**src/rtl/table3x4_pkg.sv**
```systemverilog
// Shared constants and types for the 3x4 table writer and its companions.
package table3x4_pkg;

    localparam int TBL_ROWS    = 3;
    localparam int TBL_COLS    = 4;
    localparam int TBL_ENTRIES = TBL_ROWS * TBL_COLS;

    // Value the selector returns for an unaddressable entry.
    localparam logic [31:0] TBL_INVALID = 32'hDEAD_BEEF;

    typedef enum logic {
        IDLE,
        CLEAR
    } state_t;

    typedef logic [3:0] clr_cnt_t;
    typedef logic [1:0] row_idx_t;
    typedef logic [1:0] col_t;

    localparam clr_cnt_t CLR_LAST = clr_cnt_t'(TBL_ENTRIES - 1);

    // Row-major flat index; with four columns this is simply {row, col}.
    function automatic clr_cnt_t entry_idx(input row_idx_t row, input col_t col);
        return {row, col};
    endfunction

endpackage

```
**src/rtl/table3x4_row_dec.sv**
```systemverilog
// Priority decode of the one-hot row field to a row index plus valid flag.
// Define TABLE3X4_WR_ONEHOT_CHECK_EN to reject rows that are not exactly one-hot.
module table3x4_row_dec
    import table3x4_pkg::*;
(
    input  logic [2:0] row,
    output row_idx_t   row_idx,
    output logic       row_valid
);

    always_comb begin
        // NOTE: every output gets a default first so no path leaves it unassigned (no latch).
        row_idx   = '0;
        row_valid = 1'b0;
        if (row[0]) begin
            row_idx   = 2'd0;
            row_valid = 1'b1;
        end else if (row[1]) begin
            row_idx   = 2'd1;
            row_valid = 1'b1;
        end else if (row[2]) begin
            row_idx   = 2'd2;
            row_valid = 1'b1;
        end
`ifdef TABLE3X4_WR_ONEHOT_CHECK_EN
        if (!$onehot(row)) begin
            row_valid = 1'b0;
        end
`else
`endif
    end

endmodule

```
**src/rtl/table3x4_wr.sv**
```systemverilog
// Write side of the 3x4 table: 12 x 32-bit entries, byte-enabled writes, sequential clear.
// Optional strict one-hot row check via TABLE3X4_WR_ONEHOT_CHECK_EN (in table3x4_row_dec).
module table3x4_wr
    import table3x4_pkg::*;
#(
    parameter logic [31:0] INIT_VAL = 32'h0000_0000
) (
    input  logic        clk,
    input  logic        res_n,
    input  logic        wr_valid,
    output logic        wr_ready,
    input  logic [1:0]  wr_col,
    input  logic [2:0]  wr_row,
    input  logic [31:0] wr_data,
    input  logic [3:0]  wr_be,
    input  logic        clr_req,
    output logic        clr_busy,
    output logic        err,
    output logic [31:0] out_0x0,
    output logic [31:0] out_0x1,
    output logic [31:0] out_0x2,
    output logic [31:0] out_0x3,
    output logic [31:0] out_1x0,
    output logic [31:0] out_1x1,
    output logic [31:0] out_1x2,
    output logic [31:0] out_1x3,
    output logic [31:0] out_2x0,
    output logic [31:0] out_2x1,
    output logic [31:0] out_2x2,
    output logic [31:0] out_2x3
);

    state_t      state_q;
    clr_cnt_t    cnt_q;
    logic [31:0] mem [TBL_ENTRIES];

    row_idx_t    row_idx;
    logic        row_valid;
    logic        wr_fire;
    clr_cnt_t    wr_idx;

    table3x4_row_dec u_row_dec (
        .row       (wr_row),
        .row_idx   (row_idx),
        .row_valid (row_valid)
    );

    // A clear request in IDLE takes priority over a write offered in the same cycle.
    assign wr_ready = (state_q == IDLE) && !clr_req;
    assign clr_busy = (state_q == CLEAR);
    assign wr_fire  = wr_valid && wr_ready;
    assign wr_idx   = entry_idx(row_idx, wr_col);

    always_ff @(posedge clk) begin
        if (!res_n) begin
            state_q <= IDLE;
            cnt_q   <= '0;
            err     <= 1'b0;
            // NOTE: the table itself is reset because reset must restore INIT_VAL, not just control state.
            for (int i = 0; i < TBL_ENTRIES; i++) begin
                mem[i] <= INIT_VAL;
            end
        end else begin
            err <= wr_fire && !row_valid;
            unique case (state_q)
                IDLE: begin
                    if (clr_req) begin
                        state_q <= CLEAR;
                        cnt_q   <= '0;
                    end else if (wr_fire && row_valid) begin
                        for (int b = 0; b < 4; b++) begin
                            if (wr_be[b]) begin
                                mem[wr_idx][8*b +: 8] <= wr_data[8*b +: 8];
                            end
                        end
                    end
                end
                CLEAR: begin
                    mem[cnt_q] <= INIT_VAL;
                    if (cnt_q == CLR_LAST) begin
                        state_q <= IDLE;
                    end else begin
                        cnt_q <= cnt_q + clr_cnt_t'(1);
                    end
                end
                default: state_q <= IDLE;
            endcase
        end
    end

    assign out_0x0 = mem[0];
    assign out_0x1 = mem[1];
    assign out_0x2 = mem[2];
    assign out_0x3 = mem[3];
    assign out_1x0 = mem[4];
    assign out_1x1 = mem[5];
    assign out_1x2 = mem[6];
    assign out_1x3 = mem[7];
    assign out_2x0 = mem[8];
    assign out_2x1 = mem[9];
    assign out_2x2 = mem[10];
    assign out_2x3 = mem[11];

endmodule
```
**config.mk**
```make
export PLATFORM = ihp-sg13g2
export DESIGN_NAME = table3x4_wr
export DESIGN_NICKNAME = d
export VERILOG_FILES = /design/src/rtl/table3x4_pkg.sv /design/src/rtl/table3x4_row_dec.sv /design/src/rtl/table3x4_wr.sv
export SDC_FILE = /design/constraint.sdc
export NUM_CORES = 1
export LEC_CHECK = 0
export BUFFER_PORTS_ARGS = -buffer_cell sg13g2_buf_4
export CAP_MARGIN = 10
export CORE_MARGIN = 30
export CORE_UTILIZATION = 55
export DETAILED_ROUTE_END_ITERATION = 16
export GPL_TIMING_DRIVEN = 1
export PLACE_DENSITY = 0.8
export SYNTH_ARGS = -nofsm -noshare
export SYNTH_HDL_FRONTEND = slang
export SYNTH_SLANG_ARGS = --single-unit
```
**constraint.sdc**
```tcl
create_clock -name clk -period 1.81 [get_ports clk]
set_clock_uncertainty 0.15 [all_clocks]
set_input_delay 0.181 -clock clk [delete_from_list [all_inputs] [get_ports clk]]
set_output_delay 0.181 -clock clk [all_outputs]
set_load 0.03 [all_outputs]
```
-- After elaboration in Yosys (flattened, before gate mapping)
Memory sizes are Yosys's and may differ from the RTL's.
Index checks and enable logic that the tools add are counted.
- register bits after elaboration: 6
- memory bits (writable): 384
- output and inout bits: 387
- word-level logic and storage cells: 64
- memories: 1
- $add $sub $neg: 1
- equality and inequality tests: 3
- mux-type cells: 46
- bitwise logic cells: 1
- reduce and logical (&&, ||, !) cells: 9
- memory list (name ; depth ; bits a word ; rd ports ; clocked after Yosys merged registers in ; write ports ; RTL line ; RTL):
    mem ; 12 ; 32 ; 12 ; 0 ; 12 ; table3x4_wr.sv:35 ; logic [31:0] mem [TBL_ENTRIES];
- operators by type and width (kind ; number):
    two-way mux 32 bit ; 2
    OR reduction 32 bit ; 2
    two-way mux 1 bit ; 33
    two-way mux 4 bit ; 6
    case mux 4 bit (2 select lines) ; 1
    two-way mux 2 bit ; 3
    adder 4 x 1 -> 4 bit (second input constant) ; 1
    equality test 4 bit (second input constant) ; 1
    logical AND 1 bit ; 4
    != test 2 bit (second input constant) ; 2
    logical NOT 1 bit ; 2
    case mux 1 bit (2 select lines) ; 1
    AND reduction 2 bit ; 1
    NOT 1 bit ; 1

-- Logic depth before layout (Yosys ltp)
Gate-level depths: netlist of run 1.
- depth after elaboration: 12
- gate-level depth with buffers: 9
- mapped depth without buffers: 5

-- By module
From an unflattened synthesis of run 1, not the netlist that was laid out.
- cell total of the unflattened synthesis: 1443
- area total of the unflattened synthesis: 32577.5 um^2
- modules (own cells, without submodules) (module ; instances ; cells each ; area an instance (um^2) ; sequential area each (um^2)):
    table3x4_wr ; 1 ; 1439 ; 32539.4 ; 19105.6
    table3x4_row_dec ; 1 ; 4 ; 38.1 ; 0.0

-- Worst setup path after synthesis of run 1
Ideal clock, no wire load.
- kind: register to register
- from: reg state_q (netlist: clr_busy)
- to: mem mem[0][0]
- arrival: 1.095 ns
- slack: 0.443 ns
- cell stages (with the launch flop): 8
- period minus slack after synthesis: 1.367 ns
- path through: dfrbpq_1 buf_4 a21oi_2 nor2b_1 a22oi_1 nor2_1 buf_2 mux2_1
- RTL lines (item ; RTL line ; RTL):
    start, declared ; table3x4_wr.sv:33 ; state_t state_q;
    start signal, assigned ; table3x4_wr.sv:56 ; state_q <= IDLE;
    start signal, assigned ; table3x4_wr.sv:68 ; state_q <= CLEAR;
    start signal, assigned ; table3x4_wr.sv:81 ; state_q <= IDLE;
    end, declared ; table3x4_wr.sv:35 ;

==> results of run 1 <==
[report_power, final]
part | internal [mW] | total, mW | switching, mW
Clock | 4.83 | 7.36 | 2.53
Combinational | 0.374 | 1.02 | 0.642
Sequential | 11.8 | 11.9 | 0.0512
Total | 17.0 | 20.3 | 3.22
[cells by family (layout without fill, tap and decap cells)]
| kind of cell | after synthesis | count (layout) | synth area share, % |
|---|---|---|---|
| simple gates | 504 | 504 | 13.9 |
| flops | 390 | 390 | 59.0 |
| mux | 385 | 385 | 21.6 |
| buf+inv | 148 | 658 | 4.33 |
| compound gates | 33 | 33 | 1.12 |
| other cells | 1 | 390 | 0.0224 |
[cells in the mapped netlist (all sizes together), types with 2 or more instances]
library cell,number,share of area (%)
and2,419,12
dfrbpq,390,59
mux2,385,22
buf,141,4.2
nand2,34,0.77
nor2,22,0.49
a21oi,12,0.42
o21ai,8,0.22
a22oi,7,0.23
inv,7,0.12
nor3,7,0.20
a21o,5,0.20
nand3,5,0.14
or2,5,0.14
nand2b,3,0.084
nand4,3,0.10
and3,2,0.078
nor2b,2,0.067
[layer usage]
metal | vias up | share of wire (%) | GRT usage (%)
Metal3 | 286 | 45 | 18.7
Metal5 | - | 0.0083 | 0
Metal2 | 6002 | 52 | 28.2
Metal4 | 3 | 3.4 | 0.742
Metal1 | 6540 | - | -
[how the worst min path moves through the flow]
| stage | startpoint | end | cells after the start |
|---|---|---|---|
| floorplan | wr_valid | err | 1 |
| detailed placement | cnt_q[3] | cnt_q[3] | 2 |
| global placement | cnt_q[3] | cnt_q[3] | 2 |
| finish | wr_data[29] | mem[11][29] | 3 |
| global route | wr_data[29] | mem[4][29] | 3 |
| CTS | wr_data[27] | mem[11][27] | 3 |
[per-stage QoR]
step | hold WS [ns] | setup WS (ns)
2_1_floorplan | 0.130 | 0.443
3_3_place_gp | 0.169 | 0.0658
3_5_place_dp | 0.185 | 0.0466
4_1_cts | 0.000696 | 0.0432
5_1_grt | 0.00112 | -0.00872
6_report | 0.0293 | 0.0188
[registers in the layout (all words and copies together), names as in the netlist]
register	count
clr_busy	1
mem	384
err	1
cnt_q	4
[timing repair]
item,in CTS,in global routing
endpoints found under the setup margin,0,42
hold buffers,9,2
setup buffers,0,1
resized for setup,0,10
endpoints found under the hold margin,11,4
[worst min-delay path, stage by stage]
cell and delay, ns:
buf_4 0.06, and2_1 0.12, mux2_1 0.13
[area by class of cell]
| cell class | instances | share of cell area (%) |
|---|---|---|
| tie | 390 | 6.39 |
| timing repair buffer | 585 | 17.3 |
| sequential | 390 | 43.1 |
| inverter | 7 | 0.0860 |
| multi-input combinational | 922 | 26.8 |
| clock inverter | 1 | 0.0164 |
| clock buffer | 65 | 6.22 |
==> run metrics, run 1 <==
status=finished, final reports clean; Multi-input gate area=about 12000 sq um; Post-Syn Area=32400 sq um; Clock Pin Slew Worst Setup and Hold Paths=0.03 ns; initial antenna violation count=0; Die Height=303 um; first-pass GRT wire length=119000 um; Max clock buf depth=3; leading cell type in the layout, fill and taps excluded=buf_4; highest-delay cell along the critical path=dlygate4sd3_1; Critical R2R Launch=clr_busy; Pwr per Cell Area=between 400 and 500 nW/um^2; Critical Path RT=1.87 ns; routed wl Metal3=37700 um; Critical Path Stages=9; share of cells above drive strength 1=24.3%; largest net degree at the start of global routing=9; Crit Path Category=input port to flip-flop; most frequent cells in the layout=buf_4, and2_1, dfrbpq_1, tiehi, mux2_1; FF-to-FF path depth=5; class of the worst hold path=input port to flip-flop; RePlAce Congestion=roughly 0.59; Final Max Slew Viols=0; fin util=75.7%; routed wl Metal4=2840 um; Crit path arrival time=~1.9 ns; max-fanout violation count=0; Worst Max-Slew Pin Slew=roughly 0.38 ns; reg-to-reg endpoint=mem[10][17]; DR vias=between 10000 and 15000; dpl hpwl=68900 um; Tcrit/Tclk final=99.0%; crit path cell chain=dlygate4sd3_1 -> buf_4 -> nand2_2 -> buf_1 -> buf_1 -> buf_1 -> and2_1 -> buf_2 -> mux2_1; post-route cell area=44300 sq um; CP Max Fanout=7; FF+latch count, synth=between 300 and 400; H-tree depth=3; YS warnings=1; Fmax=about 560 MHz; Site Rows=64; routed length per placed instance=35.7 um; CTS tree=done; Final ANT Viol Nets=0; critical path's top delay family=buffers and inverters; Net count, final=2399; CP max stage delay=0.36 ns; clock latency at the later pin of the worst-skew pair=0.33 ns; Die ar.=91600 sq um; gr usage total=11.7%; area delta synth->final=36.8%; die span in x=303 um; IO Pins=432; DRC viols=0; Starting Density=a little under three fifths; # fillers=2339; via density per instance=5.44; RSZ-0062 raised after global routing=yes; setup TNS=0 ns; Period minus WS final=1.79 ns; diode count=0; Port Buffers=431; Setup crit end=mem[0][20]; wl on Metal2=43600 um; Overflow after GRT=0; maxcap violations=0; Most used DFF post-synth=dfrbpq_1; DRT Wirelength=84200 um; placed cells=~2300; Max VDD drop=between 7000 and 8000 uV; CTS root buffer=buf_8; share of the yosys chip area belonging to registers=approximately three fifths; Final Instance Count excl. Fillers=2360; Avg Cell Area, Syn=about 22 sq um; Leak Pwr=about 1300 nW; Final Hold Fails=0; Initial DRC Count=735; final setup violation count=0; Register Area=19100 sq um; CORE AREA=58500 sq um; start point of the critical path=res_n; Top cell by count, worst path=buf_1; Placed Area=a little over 40000 sq um; Syn Inst Count=about 1500; startpoint types=input port; DRT Pass-1 Iters=5; WP buf/inv=6; tap cells=0; Pwr Total=20.3 mW; CTS Sinks=slightly below 400; CTS buffer count=just under 60; R2R setup slack=0.08 ns; Netlist cell types=28; slew margin rel.=84.7%; vias in the first global route=13690; Critical Path Sink Type=flip-flop
(Power assumes the default switching activity.)
==> run 2: changes to the inputs <==
CELL_PAD_IN_SITES_DETAIL_PLACEMENT = 1   (was default)
CELL_PAD_IN_SITES_GLOBAL_PLACEMENT = 2   (was default)
CORE_UTILIZATION = 38   (was 55)
PLACE_DENSITY = 0.78   (was 0.8)
==> run 2 against run 1 <==
  * The run now ends with setup timing unresolved
  * Hold slack improved by 0.035 ns
  * Sequential share of layout area shrank 0.23 points
  * Utilization down 23 points
  * Cell area is 0.52% higher
  * Fmax down 2.2%
  * Critical endpoint is now mem[6][22]
  * Highest routed layer unchanged
==> run metrics, run 2 (synthesis gave the netlist of run 1 again) <==
Final ANT Viol Nets=0 (unchanged); Port Buffers=431 (unchanged); most frequent cells in the layout=buf_4, and2_1, dfrbpq_1, tiehi, mux2_1; Final Max Slew Viols=0 (unchanged); CTS Sinks=390 (unchanged); Leak Pwr=2680 nW (+110%); CORE AREA=84800 sq um (+45%); Die Height=352 um (+16%); DR vias=12190 (-5.0%); Crit path arrival time=1.85 ns (about the same); dpl hpwl=75700 um (+9.8%); Top cell by count, worst path=buf_2; hold slack=0.0642 ns (+0.0350 ns); first-pass GRT wire length=126000 um (+6.4%); Critical Path Sink Type=flip-flop; initial antenna violation count=0 (unchanged); largest net degree at the start of global routing=9 (unchanged); vias in the first global route=13955 (+1.9%); Critical R2R Launch=clr_busy; critical path's top delay family=buffers and inverters; CTS tree=done; fin util=52.5% (-23 points); Largest regs=mem: 384 flops, cnt_q: 4 flops; tap cells=0 (unchanged); crit path cell chain=dlygate4sd3_1 -> buf_4 -> nor3_1 -> buf_2 -> a21o_1 -> nand2_1 -> buf_2 -> mux2_1; Hold Crit Start=res_n; IO Pins=432 (unchanged); gr usage total=9.49% (-2.2 points); class of the worst hold path=input port to flip-flop; leading cell type in the layout, fill and taps excluded=buf_4; reg-to-reg endpoint=mem[0][30]; final setup violation count=8 (+8); startpoint types=input port; DRT Wirelength=91900 um (+9.2%); CTS root buffer=buf_16; failing checks=setup timing; Min-Delay Endpoint=clr_busy; maxcap violations=0 (unchanged); Max clock buf depth=3 (unchanged); clock latency at the later pin of the worst-skew pair=0.29 ns (-0.04 ns); FF-to-FF path depth=7 (+2); RePlAce Congestion=0.587 (-1.4%); max reg flops=384 (unchanged); H-tree depth=3 (unchanged); WP buf/inv=4 (-2); Final Hold Fails=0 (unchanged); Critical Path RT=1.83 ns (-0.04 ns); Initial DRC Count=403 (-45%); Overflow after GRT=0 (unchanged); # fillers=5210 (+120%); Place WS=0.0475 ns (+0.000939 ns); CTS buffer count=58 (unchanged); diode count=0 (unchanged); final worst slack=-0.0218 ns (-0.0406 ns); routed length per placed instance=38.9 um (+9.1%); Pwr Total=20.8 mW (+2.7%); RSZ-0062 raised after global routing=no; Fmax=546 MHz (-2.2%); CP max stage delay=0.37 ns (about the same); CP Max Fanout=8 (+1); Net count, final=2400 (+0.042%); largest register by flop count=mem; share of cells above drive strength 1=24.7% (+0.37 points); highest-delay cell along the critical path=dlygate4sd3_1; max-fanout violation count=0 (unchanged); Starting Density=38.2% (-17 points); status=finished, violations left; Site Rows=77 (+20%); Crit Path Category=input port to flip-flop; die span in x=352 um (+16%); Post-CTS Setup Inserts=0 (unchanged); hold depth=4 (+1); Die ar.=124000 sq um (+35%); Max VDD drop=7510 uV (-3.8%); area delta synth->final=37.6%; Worst Max-Slew Pin Slew=0.348 ns (-0.0362 ns); DRC viols=0 (unchanged); R2R setup slack=0.10 ns (+0.02 ns); Clock Pin Slew Worst Setup and Hold Paths=0.03 ns (about the same); Tcrit/Tclk final=101% (+2.2 points); slew margin rel.=86.1% (+1.4 points); Critical Path Stages=8 (-1); via density per instance=5.16 (-5.0%); Period minus WS final=1.83 ns (+0.0406 ns); DRT Pass-1 Iters=4 (-1); Pwr per Cell Area=468 nW/um^2 (+2.2%)
## run 2: metrics by stage
stage                     area [sq um]  instances  TNS, ns
final                            44500       2361   -0.113
after global routing             44500       2361        0
after CTS                        44500       2361        0
after detailed placement         41500       2292        0
after global placement           41500       2292        0
after floorplan                  35200       1850        0
## run 2: worst min-delay path, delay by kind of cell
kind / cells / cell delay [ns]
buffers and inverters: 2 / 0.19
AO/OA/AOI/OAI: 2 / 0.09
## run 2: worst max-delay path by stage
stage	from	endpoint
after detailed placement	clr_busy	mem[8][24]
after floorplan	clr_busy	mem[0][0]
after CTS	clr_busy	mem[8][24]
after global placement	res_n	mem[6][19]
after global routing	clr_busy	mem[0][27]
final	clr_req	mem[6][22]
## run 2: what timing repair did
item | CTS | global route
resized for setup | 0 | 6
endpoints found under the hold margin | 3 | 0
hold buffers | 3 | 0
endpoints found under the setup margin | 0 | 41
## run 2: layout make-up
cell class                 count  area [sq um]  share of cell area [%]
sequential                   390         19100                    42.9
inverter                       7          38.1                  0.0856
multi-input combinational    922         11900                    26.6
tie                          390          2830                    6.36
clock buffer                  65          2950                    6.62
clock inverter                 1          7.26                  0.0163
timing repair buffer         586          7720                    17.4
## run 2: metal layers
layer	track usage [%]	vias to the layer above	routed length [um]
Metal5	0	-	4
Metal4	0.00686	2	417
Metal3	18.7	66	50300
Metal2	19.2	5584	41100
Metal1	-	6538	-
## run 2: power breakdown
group	internal (mW)	total [mW]	switching, mW
combinational	0.378	1.03	0.650
sequential	11.8	11.9	0.0534
clock	5.22	7.89	2.67
total	17.4	20.8	3.38
==> run 3: changes to the inputs <==
CELL_PAD_IN_SITES_DETAIL_PLACEMENT = default   (was 1)
CELL_PAD_IN_SITES_GLOBAL_PLACEMENT = default   (was 2)
CORE_UTILIZATION = 30   (was 38)
PLACE_DENSITY = 0.47   (was 0.78)
==> run 3 against run 2 <==
  * The run now ends clean
  * Wire length up 2.5%
  * Sequential power about the same
  * Hold slack better by 0.016 ns
  * First-iteration DRC count up 2.7%
  * Combinational power about the same
  * Register-to-register slack better by 0.03 ns
  * Cell area up 0.66%
  * Sequential cell count unchanged
  * Non-clock buffer count up 16
  * Power up 0.21%
  * Sequential share of layout area down 0.28 points
  * Utilization down 10 points
==> run metrics, run 3 (synthesis gave the netlist of run 1 again) <==
Net count, final=2416 (+0.67%); final setup violation count=0 (-8); Max clock buf depth=3 (unchanged); first-pass GRT wire length=128000 um (+1.5%); CORE AREA=107000 sq um (+26%); largest net degree at the start of global routing=9 (unchanged); Overflow after GRT=0 (unchanged); Hold Crit Start=wr_data[26]; routed wl Metal3=44700 um (-11%); Final Hold Fails=0 (unchanged); WP buf/inv=4 (unchanged); tap cells=0 (unchanged); initial antenna violation count=0 (unchanged); Max VDD drop=10900 uV (+46%); via density per instance=5.18 (+0.29%); Die Height=388 um (+10%); Pwr per Cell Area=466 nW/um^2 (-0.44%); Register Area=19100 sq um (unchanged); Crit path arrival time=1.72 ns (-0.13 ns); Clock Pin Slew Worst Setup and Hold Paths=0.03 ns (about the same); DRC viols=0 (unchanged); Period minus WS final=1.69 ns (-0.139 ns); gr usage total=8.00% (-1.5 points); max-fanout violation count=0 (unchanged); max reg flops=384 (unchanged); # fillers=6360 (+22%); Initial DRC Count=414 (+2.7%); routed length per placed instance=39.6 um (+1.8%); Pwr Total=20.9 mW (+0.21%); IO Pins=432 (unchanged); setup TNS=0 ns (+0.113 ns); leading cell type in the layout, fill and taps excluded=buf_4; CP Max Fanout=8 (unchanged); class of the worst hold path=input port to flip-flop; area delta synth->final=38.5%; vias in the first global route=13714 (-1.7%); share of cells above drive strength 1=24.6% (-0.040 points); reg-to-reg endpoint=mem[8][17]; Site Rows=86 (+12%); Multi-input gate area=11900 sq um (about the same); R2R setup slack=0.13 ns (+0.03 ns); FF-to-FF path depth=6 (-1); DRT Wirelength=94200 um (+2.5%); status=finished, final reports clean; slew margin rel.=84.9% (-1.2 points); CP max stage delay=0.36 ns (about the same); Min-Delay Endpoint=mem[11][26]; routed wl Metal4=486 um (+17%); Port Buffers=431 (unchanged); Final Max Slew Viols=0 (unchanged); Largest regs=mem: 384 flops, cnt_q: 4 flops; CTS Sinks=390 (unchanged); Crit Path Category=input port to flip-flop; Critical R2R Launch=clr_busy; CTS buffer count=58 (unchanged); startpoint types=input port; diode count=0 (unchanged); Die ar.=151000 sq um (+22%); Placed Area=41800 sq um (+0.69%); Leak Pwr=4200 nW (+57%); Worst Max-Slew Pin Slew=0.379 ns (+0.0309 ns); most frequent cells in the layout=buf_4, and2_1, dfrbpq_1, tiehi, mux2_1; Fmax=591 MHz (+8.2%); CTS root buffer=buf_16; wl on Metal2=48900 um (+19%); largest register by flop count=mem; clock latency at the later pin of the worst-skew pair=0.29 ns (about the same); DRT Pass-1 Iters=4 (unchanged); Critical Path Sink Type=flip-flop; Tcrit/Tclk final=93.5% (-7.7 points); highest-delay cell along the critical path=dlygate4sd3_1; Critical Path RT=1.84 ns (about the same); Starting Density=30.4% (-7.8 points); critical path's top delay family=buffers and inverters; CTS tree=done; RePlAce Congestion=0.579 (-1.3%); die span in x=388 um (+10%); Top cell by count, worst path=nand2_1; dpl hpwl=77600 um (+2.5%); Final ANT Viol Nets=0 (unchanged); RSZ-0062 raised after global routing=no; hold depth=3 (-1); crit path cell chain=dlygate4sd3_1 -> buf_4 -> nand2_1 -> nor3_1 -> buf_2 -> a21o_1 -> nand2_1 -> buf_1 -> mux2_1; H-tree depth=3 (unchanged); maxcap violations=0 (unchanged); Critical Path Stages=9 (+1); post-route cell area=44800 sq um (+0.66%); DR vias=12308 (+0.97%); hold slack=0.0798 ns (+0.0155 ns)
[run 3: cell count changes in the layout (fill, tap and decap cells not counted), moves of 2 or more]
cell and delta:
buf_4 +14, buf_2 -12, buf_1 +7, buf_8 +6, or2_1 +4, or2_2 -4, nand2_1 +2, nand2_2 -2
[run 3: worst max-delay path by stage]
stage	from	endpoint	slack [ns]
after global placement	res_n	mem[0][5]	0.05
after floorplan	clr_busy	mem[0][0]	0.44
after detailed placement	res_n	mem[0][4]	0.01
after CTS	clr_busy	mem[0][3]	0.1
after global routing	clr_busy	mem[8][23]	0.01
final	wr_valid	mem[7][0]	0.12
[run 3: timing repair]
item | CTS | global route
hold buffers | 4 | 0
setup endpoints to repair | 0 | 1
endpoints found under the hold margin | 6 | 0
gates resized for setup | 0 | 1
setup buffers | 0 | 0
[run 3: metal layers]
layer | share of wire, % | GRT usage [%] | vias up
Metal5 | 0 | 0 | -
Metal4 | 0.52 | 0 | 0
Metal3 | 48 | 13.8 | 62
Metal2 | 52 | 18.7 | 5676
Metal1 | - | - | 6570
[run 3: through the flow]
stage	util [%]	cells	worst slack [ns]
2_1_floorplan	-	1850	0.443
3_3_place_gp	39.2	2307	0.0477
3_5_place_dp	39.2	2307	0.0113
4_1_cts	42.0	2377	0.0974
5_1_grt	42.0	2377	0.0128
6_report	42.0	2377	0.117
[run 3: report_power, final]
part	switching, mW	internal [mW]
Clock	2.69	5.22
Combinational	0.660	0.396
Sequential	0.0538	11.8
[run 3: final cells by class]
| cell class | count | share of cell area (%) |
|---|---|---|
| clock buffers | 65 | 6.58 |
| clock inverters | 1 | 0.0162 |
| inverters | 7 | 0.0850 |
| multi-input cells | 922 | 26.4 |
| flip-flops and latches | 390 | 42.6 |
| tie cells | 390 | 6.32 |
| repair buffers | 602 | 17.9 |
[run 3: worst reg2reg max path: stages, from the launching register on]
cell      delay (ns)
dfrbpq_1        0.20
buf_1           0.17
a21oi_2         0.13
nor2b_1         0.11
a22oi_1         0.25
or2_1           0.32
mux2_1          0.22
